**src/rtl/neuron_mac_stage.sv**
```systemverilog
// neuron_mac_stage: sequential multiply-accumulate front end of one neuron.
// Accepts N_INPUTS (x, w) pairs (bias sampled with the first pair) and
// produces one saturated signed Q(DATA_W-FRAC_W).FRAC_W pre-activation.
//
// Ports:
//   clk, rst        rising-edge clock, synchronous active-low reset
//   in_valid/ready  element handshake for x_in, w_in (and bias_in on first)
//   x_in, w_in      signed operands, bias_in signed bias
//   z_valid/ready   result handshake, z_value saturated result
//   busy            high while accumulating or holding a result
//
// Build option: define NEURON_MAC_ROUND_EN to round half up before the
// final shift instead of truncating toward -inf.
module neuron_mac_stage #(
  parameter int unsigned N_INPUTS = 2,
  parameter int unsigned DATA_W   = 8,
  parameter int unsigned FRAC_W   = 4,
  parameter int unsigned ACC_W    = 20
) (
  input  logic              clk,
  input  logic              rst,
  input  logic              in_valid,
  output logic              in_ready,
  input  logic [DATA_W-1:0] x_in,
  input  logic [DATA_W-1:0] w_in,
  input  logic [DATA_W-1:0] bias_in,
  output logic              z_valid,
  input  logic              z_ready,
  output logic [DATA_W-1:0] z_value,
  output logic              busy
);

  localparam int unsigned PROD_W = 2 * DATA_W;
  localparam int unsigned CNT_W  = $clog2(N_INPUTS + 1);

  localparam logic signed [ACC_W-1:0] SAT_MAX = ACC_W'((1 << (DATA_W - 1)) - 1);
  localparam logic signed [ACC_W-1:0] SAT_MIN = ~SAT_MAX;

  typedef enum logic [1:0] {
    S_IDLE = 2'd0,
    S_ACC  = 2'd1,
    S_OUT  = 2'd2
  } state_e;

  state_e                    state_q, state_d;
  logic [CNT_W-1:0]          count_q, count_d;
  logic signed [ACC_W-1:0]   acc_q, acc_d;
  logic                      z_valid_q, z_valid_d;
  logic [DATA_W-1:0]         z_value_q, z_value_d;
  logic                      busy_q, busy_d;
  logic                      in_ready_q, in_ready_d;

  logic signed [DATA_W-1:0]  x_s, w_s;
  logic signed [PROD_W-1:0]  prod;
  logic signed [ACC_W-1:0]   prod_ext, bias_ext, acc_sum, rnd, r;
  logic [CNT_W-1:0]          count_inc;
  logic                      accept, last;

  // Datapath: full-width product, sign-extended operands and saturated result
  always_comb begin
    x_s       = x_in;
    w_s       = w_in;
    prod      = x_s * w_s;
    prod_ext  = {{(ACC_W - PROD_W){prod[PROD_W-1]}}, prod};
    bias_ext  = {{(ACC_W - DATA_W - FRAC_W){bias_in[DATA_W-1]}}, bias_in, {FRAC_W{1'b0}}};
    // First element seeds the accumulator with the bias aligned to Q8.8
    acc_sum   = (state_q == S_IDLE) ? (bias_ext + prod_ext) : (acc_q + prod_ext);
`ifdef NEURON_MAC_ROUND_EN
    rnd       = acc_sum + ACC_W'(1 << (FRAC_W - 1));
`else
    rnd       = acc_sum;
`endif
    r         = rnd >>> FRAC_W;
    count_inc = (state_q == S_IDLE) ? CNT_W'(1) : count_q + CNT_W'(1);
    last      = (count_inc == CNT_W'(N_INPUTS));
    accept    = in_valid && in_ready_q;
  end

  // Next-state and registered-output logic
  always_comb begin
    state_d   = state_q;
    count_d   = count_q;
    acc_d     = acc_q;
    z_valid_d = z_valid_q;
    z_value_d = z_value_q;

    unique case (state_q)
      S_IDLE, S_ACC: begin
        if (accept) begin
          acc_d   = acc_sum;
          count_d = count_inc;
          state_d = S_ACC;
          if (last) begin
            state_d   = S_OUT;
            z_valid_d = 1'b1;
            if (r > SAT_MAX) begin
              z_value_d = SAT_MAX[DATA_W-1:0];
            end else if (r < SAT_MIN) begin
              z_value_d = SAT_MIN[DATA_W-1:0];
            end else begin
              z_value_d = r[DATA_W-1:0];
            end
          end
        end
      end
      S_OUT: begin
        if (z_ready) begin
          state_d   = S_IDLE;
          z_valid_d = 1'b0;
          count_d   = '0;
          acc_d     = '0;
        end
      end
      default: begin
        state_d = S_IDLE;
      end
    endcase

    busy_d     = (state_d != S_IDLE);
    in_ready_d = (state_d != S_OUT);
  end

  // State register; in_ready comes up as 1 straight out of reset
  always_ff @(posedge clk) begin
    if (!rst) begin
      state_q    <= S_IDLE;
      count_q    <= '0;
      acc_q      <= '0;
      z_valid_q  <= 1'b0;
      z_value_q  <= '0;
      busy_q     <= 1'b0;
      in_ready_q <= 1'b1;
    end else begin
      state_q    <= state_d;
      count_q    <= count_d;
      acc_q      <= acc_d;
      z_valid_q  <= z_valid_d;
      z_value_q  <= z_value_d;
      busy_q     <= busy_d;
      in_ready_q <= in_ready_d;
    end
  end

  assign in_ready = in_ready_q;
  assign z_valid  = z_valid_q;
  assign z_value  = z_value_q;
  assign busy     = busy_q;

endmodule

```
**config.mk**
```make
export PLATFORM = asap7
export DESIGN_NAME = neuron_mac_stage
export DESIGN_NICKNAME = d
export VERILOG_FILES = /design/src/rtl/neuron_mac_stage.sv
export SDC_FILE = /design/constraint.sdc
export NUM_CORES = 1
export LEC_CHECK = 0
export ABC_CLOCK_PERIOD_IN_PS = 1310
export BUFFER_PORTS_ARGS = -buffer_cell BUFx2_ASAP7_75t_R
export CAP_MARGIN = 20
export CORE_AREA = 1 1 14.1 14.3
export CORNER = TC
export CTS_CLUSTER_DIAMETER = 10
export DETAILED_ROUTE_END_ITERATION = 10
export DIE_AREA = 0 0 15.1 15.3
export GPL_TIMING_DRIVEN = 0
export PLACE_DENSITY = 0.74
export SETUP_SLACK_MARGIN = 30.0
export SYNTH_ARGS = -nofsm -noshare
export SYNTH_HDL_FRONTEND = slang
export SYNTH_SLANG_ARGS = --single-unit
```
**constraint.sdc**
```tcl
# times in ps, capacitances in fF
create_clock -name clk -period 1310 [get_ports clk]
set_clock_uncertainty 10 [all_clocks]
set_input_delay 262 -clock clk [delete_from_list [all_inputs] [get_ports clk]]
set_output_delay 262 -clock clk [all_outputs]
set_load 0.5 [all_outputs]
```
**Yosys cells after proc, flatten, opt, wreduce, memory -nomap -nowiden**

Cells that the tools add are included.

- Register bits after elaboration: 35
- Input bits: 28
- Output and inout port bits: 11
- Word-level logic and storage cells: 46

- Add/subtract/negate cells: 3
- $mul: 1
- Order comparisons: 2
- Eq/ne operators: 7
- Mux-type cells: 18
- Reduce and logical (&&, ||, !) cells: 8

Operators by type and width:

| cell | number |
|---|---|
| 20-bit 2-to-1 mux | 3 |
| 20-bit one-hot mux with 2 select lines | 1 |
| 20-bit by 16-bit adder with 20-bit output | 1 |
| 12-bit by 16-bit adder with 17-bit output | 1 |
| 16-bit by 8-bit > comparator with 1-bit output, second input constant | 1 |
| 16-bit by 8-bit < comparator with 1-bit output, second input constant | 1 |
| 8-bit by 8-bit multiplier with 16-bit output | 1 |
| 8-bit 2-to-1 mux | 2 |
| 2-bit 2-to-1 mux | 6 |
| 2-bit inequality test, second input constant | 4 |
| 2-bit one-hot mux with 2 select lines | 2 |
| 3-bit AND reduction | 2 |
| 2-bit == test, second input constant | 2 |
| 4-bit AND reduction | 1 |
| 2-bit nonzero test | 2 |
| 1-bit 2-to-1 mux | 3 |
| 2-bit by 1-bit adder with 2-bit output, second input constant | 1 |
| 2-bit by 1-bit == test with 1-bit output, second input constant | 1 |
| 2-bit logical NOT | 1 |
| 1-bit one-hot mux with 2 select lines | 1 |
| 2-bit OR reduction | 1 |
| 1-bit logical AND | 1 |

**Depth between registers and ports, before layout**

Gate-level depths: netlist of run 1.

- Word-level depth: 7
- Depth in mapped cells: 26
- Gate-level depth less buffers: 23

**Worst setup path before layout of run 1**

OpenSTA, ideal clock, no wires.

- Path kind: input-to-reg
- From: input port w_in[1]
- To: register z_value_q[3], in the netlist z_value[3]
- Library setup time: 5.7 ps
- Data arrival time: 1183.0 ps
- Required time: 1294.3 ps
- Slack: 111.3 ps
- Stages: 24
- Buffers on the path: 2
- Cells stage by stage: BUFx4f -> BUFx2 -> AND2x2 -> XNOR2x2 -> FAx1 -> XOR2x2 -> FAx1 -> INVx1 -> FAx1 -> INVx1 -> FAx1 -> FAx1 -> INVx1 -> FAx1 -> MAJx2 -> MAJx2 -> OA211x2 -> AO32x1 -> OA211x2 -> AO221x1 -> OR5x1 -> OR4x1 -> AO21x1 -> OA21x2

- Cells in the longest elaborated chain, start to end: 6
- Elaborated cells between the ends (all ways): 8
- Classes of those cells: 2 x add/sub; 1 x mul; 2 x order compare; 3 x mux

Ends and longest elaborated chain:

| what | RTL line | RTL |
|---|---|---|
| start, declared | 25 | `input logic [DATA_W-1:0] w_in,` |
| 8-bit by 8-bit multiplier with 16-bit output * | 63 | `prod = x_s * w_s;` |
| 20-bit by 16-bit adder with 20-bit output / 12-bit by 16-bit adder with 17-bit output (equally long branches) | 67 | `acc_sum = (state_q == S_IDLE) ? (bias_ext + prod_ext) : (acc_q + prod_ext);` |
| 20-bit 2-to-1 mux * | 67 |  |
| 16-bit by 8-bit < comparator with 1-bit output | 98 | `end else if (r < SAT_MIN) begin` |
| 8-bit 2-to-1 mux | 98 |  |
| 8-bit 2-to-1 mux * | 96 | `if (r > SAT_MAX) begin` |
| end signal, assigned | 138 | `z_value_q <= z_value_d;` |
| end, declared | 49 | `logic [DATA_W-1:0] z_value_q, z_value_d;` |

Mark *: on every way between the ends. The rest lies on a longest branch, timed or not.
A chain may end at the register's enable or synchronous reset.

**Final worst setup path of run 1**

- From: input port w_in[2]
- To: register z_value_q[0], in the netlist z_value[0]

The elaborated chain is that of the path after synthesis.

==> results of run 1 <==
-- kinds of logic (layout without fill, tap and decap cells) --
logic type	after synthesis	after routing	share of synthesized area [%]
AOI/OAI and AO/OA	200	200	26.8
DFF	35	35	11.1
buffers and inverters	170	209	9.90
and+or+nand+nor	255	255	25.7
adders and majority gates	70	70	14.1
xor gates and xnor gates	71	71	12.4
-- per-layer routing --
metal	vias to the layer above	GRT usage [%]
M7	-	0
M6	0	0
M5	0	1.57
M4	34	1.20
M3	292	19.0
M2	3798	21.1
M1	2678	-
-- stage by stage --
step / total power, mW / instances
finish: 0.640 / 936
global route: 0.669 / 936
CTS: 0.640 / 936
detailed placement: 0.619 / 928
global placement: 0.615 / 928
floorplan: 0.577 / 801
-- flip-flops by register name, summed over array words and instances, names as in the netlist --
| name | cells |
|---|---|
| count_q | 2 |
| z_valid | 1 |
| z_value | 8 |
| acc_q | 20 |
| state_q | 2 |
| in_ready | 1 |
| busy | 1 |
-- power by group --
group / total (mW) / internal [mW] / switching [mW]
Clock: 0.0228 / 0.0109 / 0.0119
Sequential: 0.0515 / 0.0441 / 0.00739
Combinational: 0.566 / 0.300 / 0.265
Total: 0.640 / 0.355 / 0.285
-- worst max-delay path, stage by stage --
cell	delay, ps
BUFx2	20
BUFx2	37
NAND2x1	20
FAx1	65
XOR2x2	46
FAx1	41
INVx1	20
FAx1	102
INVx1	39
FAx1	132
FAx1	45
INVx1	27
FAx1	29
MAJx2	35
MAJx2	30
OA211x2	34
AO32x1	34
OA211x2	37
AO221x1	36
OR5x1	49
OR4x1	53
AO21x1	28
AO32x1	30
-- synth_stat cells, types with 7 or more instances --
cell type	instances
AND2x2	91
AND3x1	26
AND4x1	15
AO211x2	9
AO21x1	42
AO221x1	9
AO32x1	26
AOI211x1	8
AOI21x1	10
BUFx2	44
DFFHQNx1	35
FAx1	52
INVx1	120
MAJx2	17
NAND2x1	41
NOR2x1	22
OA211x2	21
OA21x2	39
OAI21x1	8
OR2x2	18
OR3x1	17
OR4x1	7
XNOR2x2	51
XOR2x2	19
-- cell type report --
type | count | share of cell area (%)
Sequential cell | 35 | 10.4
Clock buffer | 6 | 0.730
Multi-Input combinational cell | 596 | 74.2
Buffer | 49 | 3.87
Tap cell | 96 | 2.86
Inverter | 121 | 5.42
Clock inverter | 2 | 0.179
Timing Repair Buffer | 31 | 2.31
-- final timing paths --
check / cells past startpoint / to / slack [ps]
worst max-delay path: 23 / z_value[0]$_SDFFE_PN0P_ / 92
worst min-delay path: 2 / z_value[5]$_SDFFE_PN0P_ / 58
worst max register to register: 23 / z_value[0]$_SDFFE_PN0P_ / 592
worst min register to register: 2 / z_value[5]$_SDFFE_PN0P_ / 58
==> flow_summary.yaml, run 1 <==
finish:
  final_area_um2: 97.9
  fin_nets: 919
  diodes: 0
  seq_area_um2: 10.2
  drive_gt1_share_pct: 44.2
  syn2layout_area_growth_pct: 6.47
  utilization_pct: 57.8
  fillers: 974
  layout_common_cells: "120 x INVx1, 91 x AND2x2, 75 x BUFx2, 52 x FAx1, 51 x XNOR2x2"
  multi_input_area_um2: 72.6
  final_common_cell: "INVx1"
global_route:
  overflow: 0
  grt_pass1_wl_um: 2800
  grt_pass1_vias: 6269
  track_usage_pct: 8.90
  grt_max_degree: 13
pwr:
  cellLeakagePower_nw: 74.3
  worst_ir_drop_vdd_uv: 1970
  power.density_nw_per_um2: 6540
placement:
  place_congestion: 0.585
  dpl_cell_area_um2: 97.0
  dp_hpwl_um: 1380
  pre_cts_ws_ps: 32.8
  io_buffers: 31
drt:
  wl_m2_um: 672
  wl_per_cell_um: 1.76
  num_vias: 6802
  dr.pass1.iters: 4
  viasPerCell: 7.27
  wl_m4_um: 107
  route.m3.wl_um: 834
  wirelength_um: 1650
  ant_nets: 0
  top_layer_used: "M5"
  drc: 0
  first_iter_violations: 208
clock_network:
  cts_tree: "built"
  clock-sinks: 35
  postCtsHoldBufs: 0
  cts_resized: 0
  clkLatencyLatePin_ps: 56
  clk_pin_slew_ps: 22
  cts_buffer_depth: 2
  htreeDepth: 2
  numCtsBuffers: 5
  post-cts-setup-buffers: 0
  root_buffer: "BUFx4"
yosys:
  ys_seq_elements: 35
  yosysTopAreaCell: "FAx1"
  ys_types: 46
  synth_top_area_share_pct: 11.5
  synth_cells: 801
  async_flop_share_pct: 0
  yosys_warnings: 1
  synth_area_um2: 91.9
  synth_fp_nets: 881
  ys.flop_type: "DFFHQNx1"
  syn_avg_cell_area_um2: 0.115
  yosys-top-cells-area: "FAx1 12%, DFFHQNx1 11%, XNOR2x2 8.9%"
  seq_area_frac_synth_pct: 11.1
timing:
  min_period_ps: 1218
  max_freq_mhz: 821
  worst_hold_slack_ps: 57.7
  post-route-period-util_pct: 93.0
  fin_ws_ps: 92.1
  setup_viol: 0
  tns_ps: 0
  slew_viol_final: 0
  tightest_slew_ps: 172
  rsz0062_at_grt: "false"
  hold_viol: 0
  slew_headroom_pct: 46.3
job:
  maxCapViolCount: 0
worst_setup_path:
  end_kind: "flip-flop"
  critPathLaunchType: "input pin"
  cp_max_fo: 10
  critPathKind: "input pin to flip-flop"
  worstReg2RegStart: "acc_q[0]$_SDFFE_PN0P_"
  crit_required_ps: 1350
  startpoint: "w_in[2]"
  arrival_ps: 1258
floorplanning:
  io_pins: 39
  initial_core_util_pct: 54.3
  fp.dieH_um: 15.3
  fp-row-count: 48
  die-area_um2: 231
  die-width_um: 15.1
  coreArea_um2: 169
outcome:
  status: "completed"
worst_hold_path:
  hp-class: "flip-flop to flip-flop"
  min_from: "z_value[5]$_SDFFE_PN0P_"
Power figures use the tool's default switching activity.
==> run 2: changes to the inputs <==
- CORE_AREA: 1 1 14.1 14.3 -> 1 1 14.4 14.6
- DIE_AREA: 0 0 15.1 15.3 -> 0 0 15.4 15.6
- PLACE_DENSITY: 0.74 -> 0.71
- RECOVER_POWER: not set -> 50
- REMOVE_ABC_BUFFERS: not set -> 1
==> flow_summary.yaml, run 2 (synthesis gave the netlist of run 1 again) <==
outcome:
  status: "completed"
clock_network:
  cts_buffer_depth: 2
  cts_resized: 0
  clock-sinks: 35
  cts_tree: "built"
  numCtsBuffers: 5
  clk_pin_slew_ps: 22
  postCtsHoldBufs: 0
  htreeDepth: 2
  clkLatencyLatePin_ps: 57
  root_buffer: "BUFx4"
pwr:
  p_int_mw: 0.348
  power_mw: 0.631
  p_clk_share_pct: 3.6
  p_seq_share_pct: 8.3
  worst_ir_drop_vdd_uv: 1930
  cellLeakagePower_nw: 70.9
  power.density_nw_per_um2: 6650
  power_switching_share_pct: 44.8
  comb_power_share_pct: 88.1
  p_sw_mw: 0.283
worst_hold_path:
  hp-class: "flip-flop to flip-flop"
worst_setup_path:
  critPathLaunchType: "input pin"
  path_cells: "BUFx2 > XOR2x2 > XNOR2x2 > AND2x2 > INVx1 > FAx1 > FAx1 > INVx1 > FAx1 > AOI22x1 > AO32x1 > AOI21x1 > OR3x1 > NAND2x1 > OR2x2 > AO32x1 > AOI21x1 > OA21x2 > AO21x1 > AOI211x1 > OA211x2 > AO32x1"
  crit_required_ps: 1343
  cp_max_fo: 13
  path_buf_inv: 3
  cpPeakStageDelay_ps: 130
  crit_family: "compound AO/OA/AOI/OAI gates"
  end_kind: "flip-flop"
  critPathSlowestCell: "FAx1"
  critPathKind: "input pin to flip-flop"
  arrival_ps: 1236
placement:
  place_congestion: 0.566
  io_buffers: 38
  dpl_cell_area_um2: 93.8
  dp.cells: 890
  pre_cts_ws_ps: -0.747
  dp_hpwl_um: 1300
finish:
  utilization_pct: 52.7
  fillers: 999
  largest_register: "acc_q"
  final_common_cell: "INVx1"
  fin_nets: 879
  multi_input_area_um2: 72.6
  drive_gt1_share_pct: 41.4
  diodes: 0
  layout_common_cells: "120 x INVx1, 91 x AND2x2, 52 x FAx1, 51 x XNOR2x2, 42 x AO21x1"
  final_area_um2: 94.9
  finalNonFillerCells: 900
  largest_register_ff_count: 20
  seq_area_um2: 10.2
  syn2layout_area_growth_pct: 3.22
timing:
  post-route-period-util_pct: 91.9
  hold_viol: 0
  slew_viol_final: 0
  min_period_ps: 1203
  fin_ws_ps: 107
  rsz0062_at_grt: "false"
  tightest_slew_ps: 223
  setup_viol: 0
  max_freq_mhz: 831
  slew_headroom_pct: 30.5
drt:
  wl_per_cell_um: 1.80
  dr.pass1.iters: 4
  drc: 0
  viasPerCell: 7.34
  ant_nets: 0
  num_vias: 6610
  wirelength_um: 1620
  first_iter_violations: 174
global_route:
  overflow: 0
  track_usage_pct: 8.11
  grt_pass1_wl_um: 2710
  grt_max_degree: 35
  grt_pass1_vias: 6050
floorplanning:
  coreArea_um2: 180
  io_pins: 39
  fp-row-count: 50
  initial_core_util_pct: 51.1
  die-width_um: 15.4
  fp.dieH_um: 15.6
  die-area_um2: 240
job:
  maxCapViolCount: 0
==> run 2: changes by cell type in the layout (fill, tap and decap cells not counted) <==
cell and delta:
BUFx4f -1, BUFx6f -2, BUFx2 -37
==> run 2: repair_timing <==
action | CTS | global route
endpoints found under the setup margin | 0 | 4
endpoints found under the hold margin | 0 | 0
setup buffers | 0 | 2
==> run 2: layout make-up <==
| type | instances | share of cell area (%) |
|---|---|---|
| multi-input cells | 596 | 76.5 |
| repair buffers | 40 | 3.10 |
| clock inverters | 2 | 0.184 |
| inverters | 121 | 5.59 |
| clock buffers | 6 | 0.753 |
| flip-flops and latches | 35 | 10.8 |
| well taps | 100 | 3.07 |
==> run 2: path summary, 6_finish.rpt <==
kind	start	to	slack, ps	cells after the start
worst max register to register	acc_q[0]$_SDFFE_PN0P_	z_value[6]$_SDFFE_PN0P_	566	22
worst min register to register	z_value[4]$_SDFFE_PN0P_	z_value[4]$_SDFFE_PN0P_	57	2
worst min-delay path	z_value[4]$_SDFFE_PN0P_	z_value[4]$_SDFFE_PN0P_	57	2
worst max-delay path	w_in[2]	z_value[0]$_SDFFE_PN0P_	107	22
==> run 2: power groups by stage <==
stage          registers, mW  clock network [mW]  logic, mW
2_1_floorplan         0.0521                   0      0.511
3_3_place_gp          0.0536                   0      0.551
3_5_place_dp          0.0534                   0      0.554
4_1_cts               0.0521              0.0227      0.554
5_1_grt               0.0527              0.0237      0.583
6_report              0.0522              0.0228      0.556
==> run 2: metrics by stage <==
| step | hold WS [ps] | setup TNS, ps |
|---|---|---|
| after floorplan | 56.3 | 0 |
| after global placement | 56.9 | 0 |
| after detailed placement | 57.6 | -2.50 |
| after CTS | 57.4 | 0 |
| after global routing | 60.3 | 0 |
| final | 57.1 | 0 |
==> run 2: worst min-delay path, cell delays in order, from the launching register on <==
cell and delay (ps):
DFFHQNx1 50, INVx1 10, AO32x1 23
==> run 2: metal layers <==
layer / vias up / track usage [%] / share of wire, % / wire (µm)
M1: 2596 / - / - / -
M3: 301 / 17.2 / 50 / 816
M6: 0 / 0 / 0 / 0
M5: 0 / 0.984 / 1.1 / 17
M7: - / 0 / 0 / 0
M4: 18 / 1.14 / 6.9 / 112
M2: 3695 / 19.6 / 41 / 669
